## config.mk

```make
export PLATFORM = ihp-sg13g2
export DESIGN_NAME = hsaf_coef_reader
export DESIGN_NICKNAME = d
export VERILOG_FILES = /design/src/rtl/hsaf_pkg.sv /design/src/rtl/hsaf_stream_out.sv /design/src/rtl/hsaf_coef_reader.sv
export SDC_FILE = /design/constraint.sdc
export NUM_CORES = 1
export LEC_CHECK = 0
export BUFFER_PORTS_ARGS = -buffer_cell sg13g2_buf_2
export CORE_MARGIN = 20
export CORE_UTILIZATION = 40
export DETAILED_ROUTE_END_ITERATION = 10
export PLACE_DENSITY_LB_ADDON = 0.15
export SYNTH_ARGS = -nofsm -noshare
export SYNTH_HDL_FRONTEND = slang
export SYNTH_SLANG_ARGS = --single-unit
```

## constraint.sdc

```tcl
create_clock -name clk -period 4.2 [get_ports clk]
set_clock_uncertainty 0.2 [all_clocks]
set_input_delay 0.84 -clock clk [delete_from_list [all_inputs] [get_ports clk]]
set_output_delay 0.84 -clock clk [all_outputs]
set_load 0.02 [all_outputs]
```

## src/rtl/hsaf_pkg.sv

```systemverilog
// Shared types and constants for the spline adaptive filter coefficient reader.
// HSAF_COEF_CHKSUM_EN adds the trailing checksum state to the dump FSM.
package hsaf_pkg;

    localparam logic [7:0] HDR_MAGIC = 8'hA5;
    localparam int         SEQ_W     = 8;

    typedef enum logic [2:0] {
        IDLE,
        CAPTURE,
        HEADER,
        LIN,
        QA,
        QD
`ifdef HSAF_COEF_CHKSUM_EN
        ,
        CSUM
`endif
    } state_t;

endpackage

```

## src/rtl/hsaf_stream_out.sv

```systemverilog
// Output register of the coefficient dump stream. Owns m_valid/m_data/m_last.
// A bypass load presents the q-table read data directly in its first valid
// cycle and captures it, so the word is held while backpressured.
module hsaf_stream_out #(
    parameter int WIDTH = 16
) (
    input  logic             clk,
    input  logic             reset,
    input  logic             load,
    input  logic             ld_byp,
    input  logic [WIDTH-1:0] ld_data,
    input  logic             ld_last,
    input  logic [WIDTH-1:0] byp_data,
    input  logic             m_ready,
    output logic [WIDTH-1:0] m_data,
    output logic             m_valid,
    output logic             m_last
);

    logic [WIDTH-1:0] data_q, data_d;
    logic             valid_q, valid_d;
    logic             last_q, last_d;
    logic             byp_q, byp_d;

    // Register next-state: capture bypass data, retire on transfer, then load.
    always_comb begin
        data_d  = data_q;
        valid_d = valid_q;
        last_d  = last_q;
        byp_d   = byp_q;
        if (valid_q && byp_q) begin
            data_d = byp_data;
            byp_d  = 1'b0;
        end
        if (valid_q && m_ready) begin
            valid_d = 1'b0;
            last_d  = 1'b0;
        end
        if (load) begin
            data_d  = ld_data;
            valid_d = 1'b1;
            last_d  = ld_last;
            byp_d   = ld_byp;
        end
    end

    // Output register state.
    always_ff @(posedge clk) begin
        if (!reset) begin
            data_q  <= '0;
            valid_q <= 1'b0;
            last_q  <= 1'b0;
            byp_q   <= 1'b0;
        end else begin
            data_q  <= data_d;
            valid_q <= valid_d;
            last_q  <= last_d;
            byp_q   <= byp_d;
        end
    end

    assign m_data  = byp_q ? byp_data : data_q;
    assign m_valid = valid_q;
    assign m_last  = last_q;

endmodule

```

## src/rtl/hsaf_coef_reader.sv

```systemverilog
// Coefficient dump engine: snapshots the linear FIR weights, walks the q-weight
// table and streams header / weights / q-points (/ checksum) as one frame while
// holding weight updates via freeze.
// HSAF_COEF_CHKSUM_EN: append a wrap-around checksum word as the final word.
module hsaf_coef_reader
    import hsaf_pkg::*;
#(
    parameter int L_ORD = 32,
    parameter int Q     = 13,
    parameter int WIDTH = 16,
    parameter int QA_W  = $clog2(Q)
) (
    input  logic               clk,
    input  logic               reset,
    input  logic               start,
    output logic               busy,
    output logic               freeze,
    input  logic [L_ORD*WIDTH-1:0] lin_w,
    output logic               q_rd,
    output logic [QA_W-1:0]    q_addr,
    input  logic [WIDTH-1:0]   q_rdata,
    output logic [WIDTH-1:0]   m_data,
    output logic               m_valid,
    input  logic               m_ready,
    output logic               m_last
);

    localparam int LI_W = (L_ORD > 1) ? $clog2(L_ORD) : 1;

    state_t           state_q, state_d;
    logic [LI_W-1:0]  i_q, i_d;
    logic [QA_W-1:0]  k_q, k_d;
    logic [SEQ_W-1:0] seq_q, seq_d;
    logic             freeze_q, freeze_d;
    logic [WIDTH-1:0] snap_q [L_ORD];
    logic [WIDTH-1:0] snap_d [L_ORD];
`ifdef HSAF_COEF_CHKSUM_EN
    logic [WIDTH-1:0] csum_q, csum_d;
`endif

    logic             xfer, lin_end, q_end, frame_done;
    logic             so_load, so_byp, so_last;
    logic [WIDTH-1:0] so_data;

    assign xfer    = m_valid & m_ready;
    assign lin_end = (i_q == LI_W'(L_ORD - 1));
    assign q_end   = (k_q == QA_W'(Q - 1));
`ifdef HSAF_COEF_CHKSUM_EN
    assign frame_done = (state_q == CSUM) && xfer;
`else
    assign frame_done = (state_q == QD) && q_end && xfer;
`endif

    // State register.
    always_ff @(posedge clk) begin
        if (!reset) state_q <= IDLE;
        else        state_q <= state_d;
    end

    // Next-state: LIN streams back-to-back, q words alternate read / present.
    always_comb begin
        state_d = state_q;
        unique case (state_q)
            IDLE:    if (start) state_d = CAPTURE;
            CAPTURE: state_d = HEADER;
            HEADER:  if (xfer) state_d = LIN;
            LIN:     if (xfer && lin_end) state_d = QA;
            QA:      state_d = QD;
            QD: begin
                if (xfer) begin
`ifdef HSAF_COEF_CHKSUM_EN
                    state_d = q_end ? CSUM : QA;
`else
                    state_d = q_end ? IDLE : QA;
`endif
                end
            end
`ifdef HSAF_COEF_CHKSUM_EN
            CSUM:    if (xfer) state_d = IDLE;
`endif
            default: state_d = IDLE;
        endcase
    end

    // FSM outputs: q-table strobe and the next word loaded into the stream register.
    always_comb begin
        q_rd    = 1'b0;
        so_load = 1'b0;
        so_byp  = 1'b0;
        so_last = 1'b0;
        so_data = '0;
        unique case (state_q)
            CAPTURE: begin
                so_load = 1'b1;
                so_data = WIDTH'({HDR_MAGIC, seq_q});
            end
            HEADER: begin
                so_load = xfer;
                so_data = snap_q[0];
            end
            LIN: begin
                so_load = xfer && !lin_end;
                so_data = snap_q[i_q + LI_W'(1)];
            end
            QA: begin
                q_rd    = 1'b1;
                so_load = 1'b1;
                so_byp  = 1'b1;
`ifndef HSAF_COEF_CHKSUM_EN
                so_last = q_end;
`endif
            end
`ifdef HSAF_COEF_CHKSUM_EN
            CSUM: begin
                so_load = !m_valid;
                so_last = 1'b1;
                so_data = csum_q;
            end
`endif
            default: ;
        endcase
    end

    // Datapath next-state: snapshot, indices, freeze, checksum and frame counter.
    always_comb begin
        i_d      = i_q;
        k_d      = k_q;
        seq_d    = seq_q;
        freeze_d = freeze_q;
`ifdef HSAF_COEF_CHKSUM_EN
        csum_d   = csum_q;
`endif
        for (int j = 0; j < L_ORD; j++) begin
            snap_d[j] = (state_q == CAPTURE) ? lin_w[WIDTH*j +: WIDTH] : snap_q[j];
        end
        unique case (state_q)
            CAPTURE: begin
                freeze_d = 1'b1;
                i_d      = '0;
                k_d      = '0;
`ifdef HSAF_COEF_CHKSUM_EN
                csum_d   = '0;
`endif
            end
            LIN: begin
                if (xfer) begin
                    if (!lin_end) i_d = i_q + LI_W'(1);
`ifdef HSAF_COEF_CHKSUM_EN
                    csum_d = csum_q + m_data;
`endif
                end
            end
            QD: begin
                // Last q word is in the output register: updates may resume.
                if (q_end) freeze_d = 1'b0;
                if (xfer) begin
                    if (!q_end) k_d = k_q + QA_W'(1);
`ifdef HSAF_COEF_CHKSUM_EN
                    csum_d = csum_q + m_data;
`endif
                end
            end
            default: ;
        endcase
        if (frame_done) seq_d = seq_q + SEQ_W'(1);
    end

    // Datapath registers.
    always_ff @(posedge clk) begin
        if (!reset) begin
            i_q      <= '0;
            k_q      <= '0;
            seq_q    <= '0;
            freeze_q <= 1'b0;
`ifdef HSAF_COEF_CHKSUM_EN
            csum_q   <= '0;
`endif
            for (int j = 0; j < L_ORD; j++) snap_q[j] <= '0;
        end else begin
            i_q      <= i_d;
            k_q      <= k_d;
            seq_q    <= seq_d;
            freeze_q <= freeze_d;
`ifdef HSAF_COEF_CHKSUM_EN
            csum_q   <= csum_d;
`endif
            for (int j = 0; j < L_ORD; j++) snap_q[j] <= snap_d[j];
        end
    end

    assign busy   = (state_q != IDLE);
    assign freeze = freeze_q;
    assign q_addr = k_q;

    hsaf_stream_out #(.WIDTH(WIDTH)) u_out (
        .clk      (clk),
        .reset    (reset),
        .load     (so_load),
        .ld_byp   (so_byp),
        .ld_data  (so_data),
        .ld_last  (so_last),
        .byp_data (q_rdata),
        .m_ready  (m_ready),
        .m_data   (m_data),
        .m_valid  (m_valid),
        .m_last   (m_last)
    );

endmodule

```

==> results.cfg, run 1 <==
[power_and_ir_drop]
power.switching_mw = 4.628
combPwrFrac_pct = 21.7
ir_drop_mv = 8.324
pwr-share-clk_pct = 27.5
power.share.switching_pct = 25.33
powerDensity_mw_per_mm2 = 285.1
power.leakage_nw = 4108
seqPwrFrac_pct = 50.8
intPower_mw = 13.64

[sta]
slew_violations = 0
worst_slew_pin_slew_ns = 0.8328
finalCritPeriodShare_pct = 62.82
rsz0062_at_grt = no
drv_fanout = 1
timing.slew.headroom_pct = 66.79
period_needed_ns = 2.639
hold_viol_final = 0
finalSetupViolCount = 0
tns_ns = 0
fmax_mhz = 379.0

[routing]
wl_metal4_mm = 2.398
vias = 23150
dr.first_iter.drc_count = 1191
wl_metal2_mm = 71.72
via_per_inst = 5.642
wire_per_inst_um = 34.12
drc = 0
wl_mm = 140.0
drtAntennaViolNets = 0
routed-wl-metal3_mm = 65.53
firstDrtPassIters = 5

[floorplan]
tapCellCount = 0
core_area_mm2 = 0.1249
io_pins = 557
start_util_pct = 40.52
die_y_um = 395.6
dieArea_mm2 = 0.1565
die_w_um = 395.6
rows = 93

[setup_path]
start_kind = register
cp_max_fo = 8
r2r_slack_ns = 1.56
crit_path_end_kind = register
required_ns = 4.22
crit_arrival_ns = 2.66
path_class = register to register

[global_routing]
grt_overflow = 0
grt_pass1_wl_mm = 197.0
grt_max_degree = 17
grtUsageTotal_pct = 11.41
grt_pass1_vias = 24840
antenna_found_initial = 2

[cts]
cts_tree = built
clock_latency_ns = 0.34
cts_hold_buf = 0
root_buffer = buf_16
cts_resized = 0
path_clk_slew_ns = 0.03
cts_setup_buffers = 0
clockBufferDepth = 3
htree_levels = 4
cts_made_buffers = 86
clock-sinks = 552

[placement]
numPortBuffers = 556
placed_cell_area_mm2 = 0.05969
place.gp.congestion = 0.5824
place_hpwl_mm = 118.6

[final_layout]
area_growth_pct = 26.68
antenna-diode-count = 0
layout.nets = 4626
finish.instance_area_mm2 = 0.06409
drive_gt1_share_pct = 16.13

[synth]
yosysSeqAreaShare_pct = 53.45
synth_area_per_cell_um2 = 17.97
synth_seq_cells = 552
synthCells = 2816
synth_cell_types = 32
ys_warn_count = 1
synthFlopType = dfrbpq_1
netlist_area_mm2 = 0.05059

[status]
status = finished, violations left
violations = fanout limit

[run]
cap_violations = 0

[worst_hold_path]
min_path_type = register to register
-- power groups by stage --
stage          clock network (mW)  logic [mW]  registers, mW
2_1_floorplan                   0        2.70           9.10
3_3_place_gp                    0        3.94           9.36
3_5_place_dp                    0        3.97           9.35
4_1_cts                      5.05        3.99           9.29
5_1_grt                      5.24        4.43           9.37
6_report                     5.02        3.97           9.28
-- cell usage in the layout, fill, tap and decap left out, types with 2 or more instances in the layout --
cell type and count:
nand2_1 1057, buf_2 558, dfrbpq_1 552, tiehi 552, a21oi_1 539, buf_1 335, mux4_1 135, buf_16 97
mux2_1 75, nor2_1 31, o21ai_1 31, a22oi_1 18, a221oi_1 13, nor2b_1 12, nand4_1 12, inv_1 11
a21o_1 11, nand3_1 11, and2_1 10, xor2_1 8, xnor2_1 7, nand2b_1 5, nor3_1 4, and3_1 4
nor3_2 3, nand3b_1 3, nor4_1 2, buf_4 2
-- path summary, 6_finish.rpt --
check,start,end,depth (start not counted)
worst max register to register,i_q[1],u_out.data_q[12],10
worst min register to register,snap_q[3][9],snap_q[3][9],2
worst min-delay path,snap_q[3][9],snap_q[3][9],2
worst max-delay path,i_q[1],u_out.data_q[12],10
-- metrics by stage --
| stage | instances | hold WS (ns) | utilization, % | setup slack [ns] | power [mW] |
|---|---|---|---|---|---|
| after floorplan | 3367 | 0.07555 | - | 2.167 | 11.80 |
| after global placement | 4006 | 0.08513 | 47.80 | 1.465 | 13.30 |
| after detailed placement | 4006 | 0.09035 | 47.80 | 1.412 | 13.32 |
| after CTS | 4103 | 0.09788 | 51.33 | 1.535 | 18.33 |
| after global routing | 4103 | 0.1076 | 51.33 | 1.395 | 19.04 |
| final | 4103 | 0.09389 | 51.33 | 1.561 | 18.27 |
-- kinds of logic (layout without fill, tap and decap cells) --
family | Yosys count | after routing | synth area share [%]
other cells | 1 | 552 | 0.01435
mux | 210 | 210 | 12.86
flops | 552 | 552 | 53.45
xor+xnor | 15 | 15 | 0.4304
compound gates | 613 | 613 | 11.28
simple gates | 1157 | 1157 | 17.01
buf+inv | 268 | 1004 | 4.953
-- cell usage after synthesis, types with 13 or more instances --
cell type	count	area (µm²)
nand2_1	1057	7671
dfrbpq_1	552	27040
a21oi_1	539	4890
mux4_1	135	5144
buf_1	131	950.7
buf_2	83	753.0
mux2_1	75	1361
nor2_1	31	225.0
o21ai_1	31	281.2
buf_4	30	435.5
a22oi_1	18	195.3
a221oi_1	13	188.7
buf_8	13	306.6
-- registers in the layout (all words and copies together), names as in the netlist, 3 cells and up --
signal	cells
snap_q	512
u_out.data_q	16
seq_q	8
i_q	5
q_addr	4
state_q	3
-- layer usage --
layer	GRT usage, %	part of all wire (%)	vias to the layer above
Metal1	-	-	12190
Metal2	26.74	51	10610
Metal3	19.47	47	332
Metal4	0.002689	1.7	18
Metal5	0.05250	0.26	-
-- worst max-delay path, cell delays in order, from the launching register on --
cell and delay [ns]:
dfrbpq_1 0.17, buf_1 0.25, buf_1 0.32, buf_1 0.28, buf_1 0.30, buf_1 0.30, mux4_1 0.30, mux2_1 0.14
nand2_1 0.05, nand4_1 0.11, nor2b_1 0.10
-- cell type report --
cell class	count	area, µm²
Sequential cell	552	27040
Multi-Input combinational cell	1995	21040
Tie cell	552	4006
Inverter	11	59.88
Timing Repair Buffer	896	7546
Clock buffer	97	4400
Fill cell	7164	60780
Note: power is estimated with default switching activity, not from simulation.
==> run 2: changes to the inputs <==
clock period = 2.15 ns   (was 4.2 ns; I/O delays follow)
==> results.cfg, run 2 (synthesis results as in run 1) <==
[global_routing]
grt_pass1_vias = 25180
antenna_found_initial = 0
use_metal4_pct = 0.2044
busiest_layer = Metal2
grt_overflow = 0
use_metal2_pct = 27.57
grt_pass1_wl_mm = 201.3
use_metal3_pct = 19.79
grt_max_degree = 17
grtUsageTotal_pct = 11.72

[floorplan]
die_w_um = 395.6
start_util_pct = 40.52
die_y_um = 395.6
rows = 93
tapCellCount = 0
dieArea_mm2 = 0.1565
io_pins = 557
core_area_mm2 = 0.1249

[final_layout]
final_common_cell = nand2_1
largest_reg_flops = 512
drive_gt1_share_pct = 16.72
final_cell_mix = nand2_1 (1,056), buf_2 (594), dfrbpq_1 (552), tiehi (552), a21oi_1 (539)
largestRegisters = snap_q: 512 flops, u_out.data_q: 16 flops, seq_q: 8 flops
multi_input_area_mm2 = 0.02104
utilization_pct = 53.79
top_register = snap_q
area_growth_pct = 32.76
n_fill_cell = 6964
seq_area_mm2 = 0.02704
antenna-diode-count = 0
layout.nets = 4834
instances_no_fill = 4311

[power_and_ir_drop]
p_total_mw = 36.41
ir_drop_mv = 18.80
power.leakage_nw = 3979
powerDensity_mw_per_mm2 = 542.0

[setup_path]
crit_path_end_kind = register
cp_cell_sequence = buf_2 > buf_1 > mux4_1 > mux4_1 > a221oi_1 > a21oi_1
reg2regPathDepth = 6
r2r_slack_ns = 0.11
cp_num_cells = 6
start_kind = register
crit_slowest_cell = buf_1
r2r-end = u_out.data_q[1]
cp_num_buf_inv = 2
slowest_delay_ns = 0.32
crit_path_start = i_q[1]
cp_max_fo = 8
cpLargestDelayFamily = buffers and inverters
required_ns = 2.17
r2r_start = i_q[1]
path_class = register to register
cpMostUsedCell = mux4_1
crit_arrival_ns = 2.06

[routing]
via_per_inst = 5.576
vias = 24040
wire_per_inst_um = 33.77
firstDrtPassIters = 5
wl_mm = 145.6
routed-wl-metal3_mm = 67.18
dr.first_iter.drc_count = 1146
wl_metal4_mm = 3.160
drc = 0
wl_metal2_mm = 75.23
drtAntennaViolNets = 0

[cts]
clock-sinks = 552
clockBufferDepth = 3
htree_levels = 4
root_buffer = buf_16
cts_tree = built
cts_made_buffers = 86
path_clk_slew_ns = 0.03
clock_latency_ns = 0.35

[status]
status = finished, violations left
violations = fanout limit

[placement]
numPortBuffers = 556
dp_cells = 4078
place.gp.congestion = 0.5814
place_hpwl_mm = 122.6

[sta]
hold_viol_final = 0
tns_ns = 0
finalCritPeriodShare_pct = 94.69
fmax_mhz = 491.2
holdWs_ns = 0.06423
finalSetupViolCount = 0
period_needed_ns = 2.036
worst_slew_pin_slew_ns = 0.3631
timing.slew.headroom_pct = 85.52
slew_violations = 0
drv_fanout = 1

[run]
cap_violations = 0

[worst_hold_path]
whs_path_depth = 3
worstHoldStart = lin_w[470]
min_path_type = input pin to register
whs_endpoint = snap_q[29][6]
-- run 2: cell count changes in the layout (fill, tap and decap cells not counted) --
cell,delta
buf_1,+14
buf_16,+1
buf_2,+36
buf_4,+13
buf_8,+8
dlygate4sd3_1,+136
nand2_1,-1
nand2_2,+1
-- run 2: worst reg2reg max path, delay by kind of cell (launching register included) --
family                 cells  stage delay, ns
AO/OA/AOI/OAI              2            0.30
buffers and inverters      2            0.58
flip-flops                 1            0.29
multiplexers               2            0.55
-- run 2: worst max path at each step --
| stage | slack, ns | endpoint |
|---|---|---|
| 2_1_floorplan | 0.54 | u_out.data_q[2] |
| 3_3_place_gp | 0.1 | u_out.data_q[14] |
| 3_5_place_dp | 0.07 | u_out.data_q[13] |
| 4_1_cts | 0.04 | u_out.data_q[14] |
| 5_1_grt | -0.00006 | u_out.data_q[1] |
| 6_report | 0.11 | u_out.data_q[1] |
-- run 2: metrics by stage --
step / worst slack, ns / cell area (µm²)
floorplan: 0.5446 / 54590
detailed placement: 0.06655 / 60530
CTS: 0.03578 / 65410
global placement: 0.09952 / 60530
finish: 0.1142 / 67170
global route: -0.00006017 / 67170
-- run 2: cell type report --
type / count / share of cell area (%)
sequential: 552 / 40.26
multi-input combinational: 1995 / 31.33
timing repair buffer: 1104 / 15.81
clock buffer: 97 / 6.551
tie: 552 / 5.965
inverter: 11 / 0.08914
-- run 2: where the power goes --
part           total, mW  internal, mW  switching, mW
Sequential          18.2          17.2           1.05
Combinational       8.35          3.34           5.01
Clock               9.82          6.54           3.27
-- run 2: timing repair --
item,4_1_cts,5_1_grt
hold buffers,29,107
setup buffers,0,0
endpoints found under the setup margin,0,7
hold endpoints to repair,29,107
resized for setup,0,5
-- run 2: routing by layer --
layer   share of wire [%]  vias to the layer above
Metal3                 46                      351
Metal5             0.0041                        -
Metal2                 52                    11080
Metal4                2.2                        2
Metal1                  -                    12610
==> run 3: changes to the inputs <==
PLACE_DENSITY = 0.73   (was unset)
PLACE_DENSITY_LB_ADDON = unset   (was 0.15)
==> results.cfg, run 3 (synthesis results as in run 1) <==
[routing]
wire_per_inst_um = 33.13
drc = 0
wl_mm = 145.2
dr.first_iter.drc_count = 1992
firstDrtPassIters = 5
drtAntennaViolNets = 0
vias = 25450
via_per_inst = 5.806

[final_layout]
final_common_cell = nand2_1
area_growth_pct = 35.45
instances_no_fill = 4384
seq_area_mm2 = 0.02704
layout.nets = 4907
antenna-diode-count = 0
final_cell_mix = nand2_1 (1,056), buf_2 (623), dfrbpq_1 (552), tiehi (552), a21oi_1 (539)
largest_reg_flops = 512
drive_gt1_share_pct = 17.61
n_fill_cell = 6603
top_register = snap_q
largestRegisters = snap_q: 512 flops, u_out.data_q: 16 flops, seq_q: 8 flops
multi_input_area_mm2 = 0.02104

[sta]
tns_ns = 0
finalSetupViolCount = 0
holdWs_ns = 0.06271
rsz0062_at_grt = no
timing.slew.headroom_pct = 81.67
finalCritPeriodShare_pct = 93.90
period_needed_ns = 2.019
hold_viol_final = 0
fmax_mhz = 495.4
drv_fanout = 1
worst_slew_pin_slew_ns = 0.4597
slew_violations = 0

[status]
violations = fanout limit
status = finished, violations left

[power_and_ir_drop]
power.leakage_nw = 3980
ir_drop_mv = 27.45
p_total_mw = 36.49
powerDensity_mw_per_mm2 = 532.5

[setup_path]
cp_max_fo = 8
start_kind = register
path_class = register to register
r2r_slack_ns = 0.13
crit_arrival_ns = 2.03
required_ns = 2.16
crit_path_end_kind = register

[worst_hold_path]
min_path_type = input pin to register

[cts]
root_buffer = buf_16
htree_levels = 4
cts_tree = built
cts_setup_buffers = 0
clockBufferDepth = 3
cts_made_buffers = 86
clock-sinks = 552
path_clk_slew_ns = 0.03
clock_latency_ns = 0.34

[global_routing]
grt_overflow = 0
antenna_found_initial = 1
grt_pass1_vias = 25480
grt_pass1_wl_mm = 204.1
grtUsageTotal_pct = 11.72
grt_max_degree = 17

[placement]
place.gp.congestion = 0.5484
place_hpwl_mm = 117.5
dp_cells = 4102
numPortBuffers = 556

[floorplan]
die_y_um = 395.6
die_w_um = 395.6
rows = 93
start_util_pct = 40.52
core_area_mm2 = 0.1249
io_pins = 557
dieArea_mm2 = 0.1565
tapCellCount = 0

[run]
cap_violations = 0
run 3: routing by layer:
metal	track usage, %	up-vias	wire (µm)
Metal1	-	12760	-
Metal5	0	-	57
Metal3	17.62	869	60530
Metal2	29.66	11820	76240
Metal4	0.8552	9	8412
run 3: layout make-up:
type                            instances  area share [%]
Clock buffer                           97           6.421
Inverter                               11         0.08738
Multi-Input combinational cell       1995           30.71
Sequential cell                       552           39.46
Tie cell                              552           5.846
Timing Repair Buffer                 1177           17.48
run 3: where the power goes:
group,internal (mW),switching [mW],total [mW]
logic,3.48,5.06,8.55
clock network,6.55,3.28,9.83
registers,17.2,0.931,18.1
run 3: final timing paths:
path                      from               to  depth (start not counted)
setup / recovery        i_q[0]  u_out.data_q[0]                          6
hold / removal      lin_w[358]    snap_q[22][6]                          3
setup reg to reg        i_q[0]  u_out.data_q[0]                          6
hold reg to reg   snap_q[2][8]     snap_q[2][8]                          2
run 3: critical path, stage by stage, from the launching register on:
cell and delay (ns):
dfrbpq_1 0.26, buf_8 0.14, buf_1 0.31, mux4_1 0.40
mux4_1 0.29, a221oi_1 0.19, a21oi_1 0.09
run 3: through the flow:
| stage | worst slack, ns | utilization (%) | area [µm²] |
|---|---|---|---|
| 2_1_floorplan | 0.5446 | - | 54590 |
| 3_3_place_gp | 0.1692 | 48.90 | 61070 |
| 3_5_place_dp | 0.08347 | 48.93 | 61100 |
| 4_1_cts | 0.06210 | 54.67 | 68260 |
| 5_1_grt | 0.02923 | 54.88 | 68530 |
| 6_report | 0.1312 | 54.88 | 68530 |
run 3: timing repair:
| action | 4_1_cts | 5_1_grt |
|---|---|---|
| resized for setup | 0 | 1 |
| setup endpoints to repair | 0 | 4 |
| hold buffers | 169 | 16 |
| hold endpoints to repair | 169 | 16 |
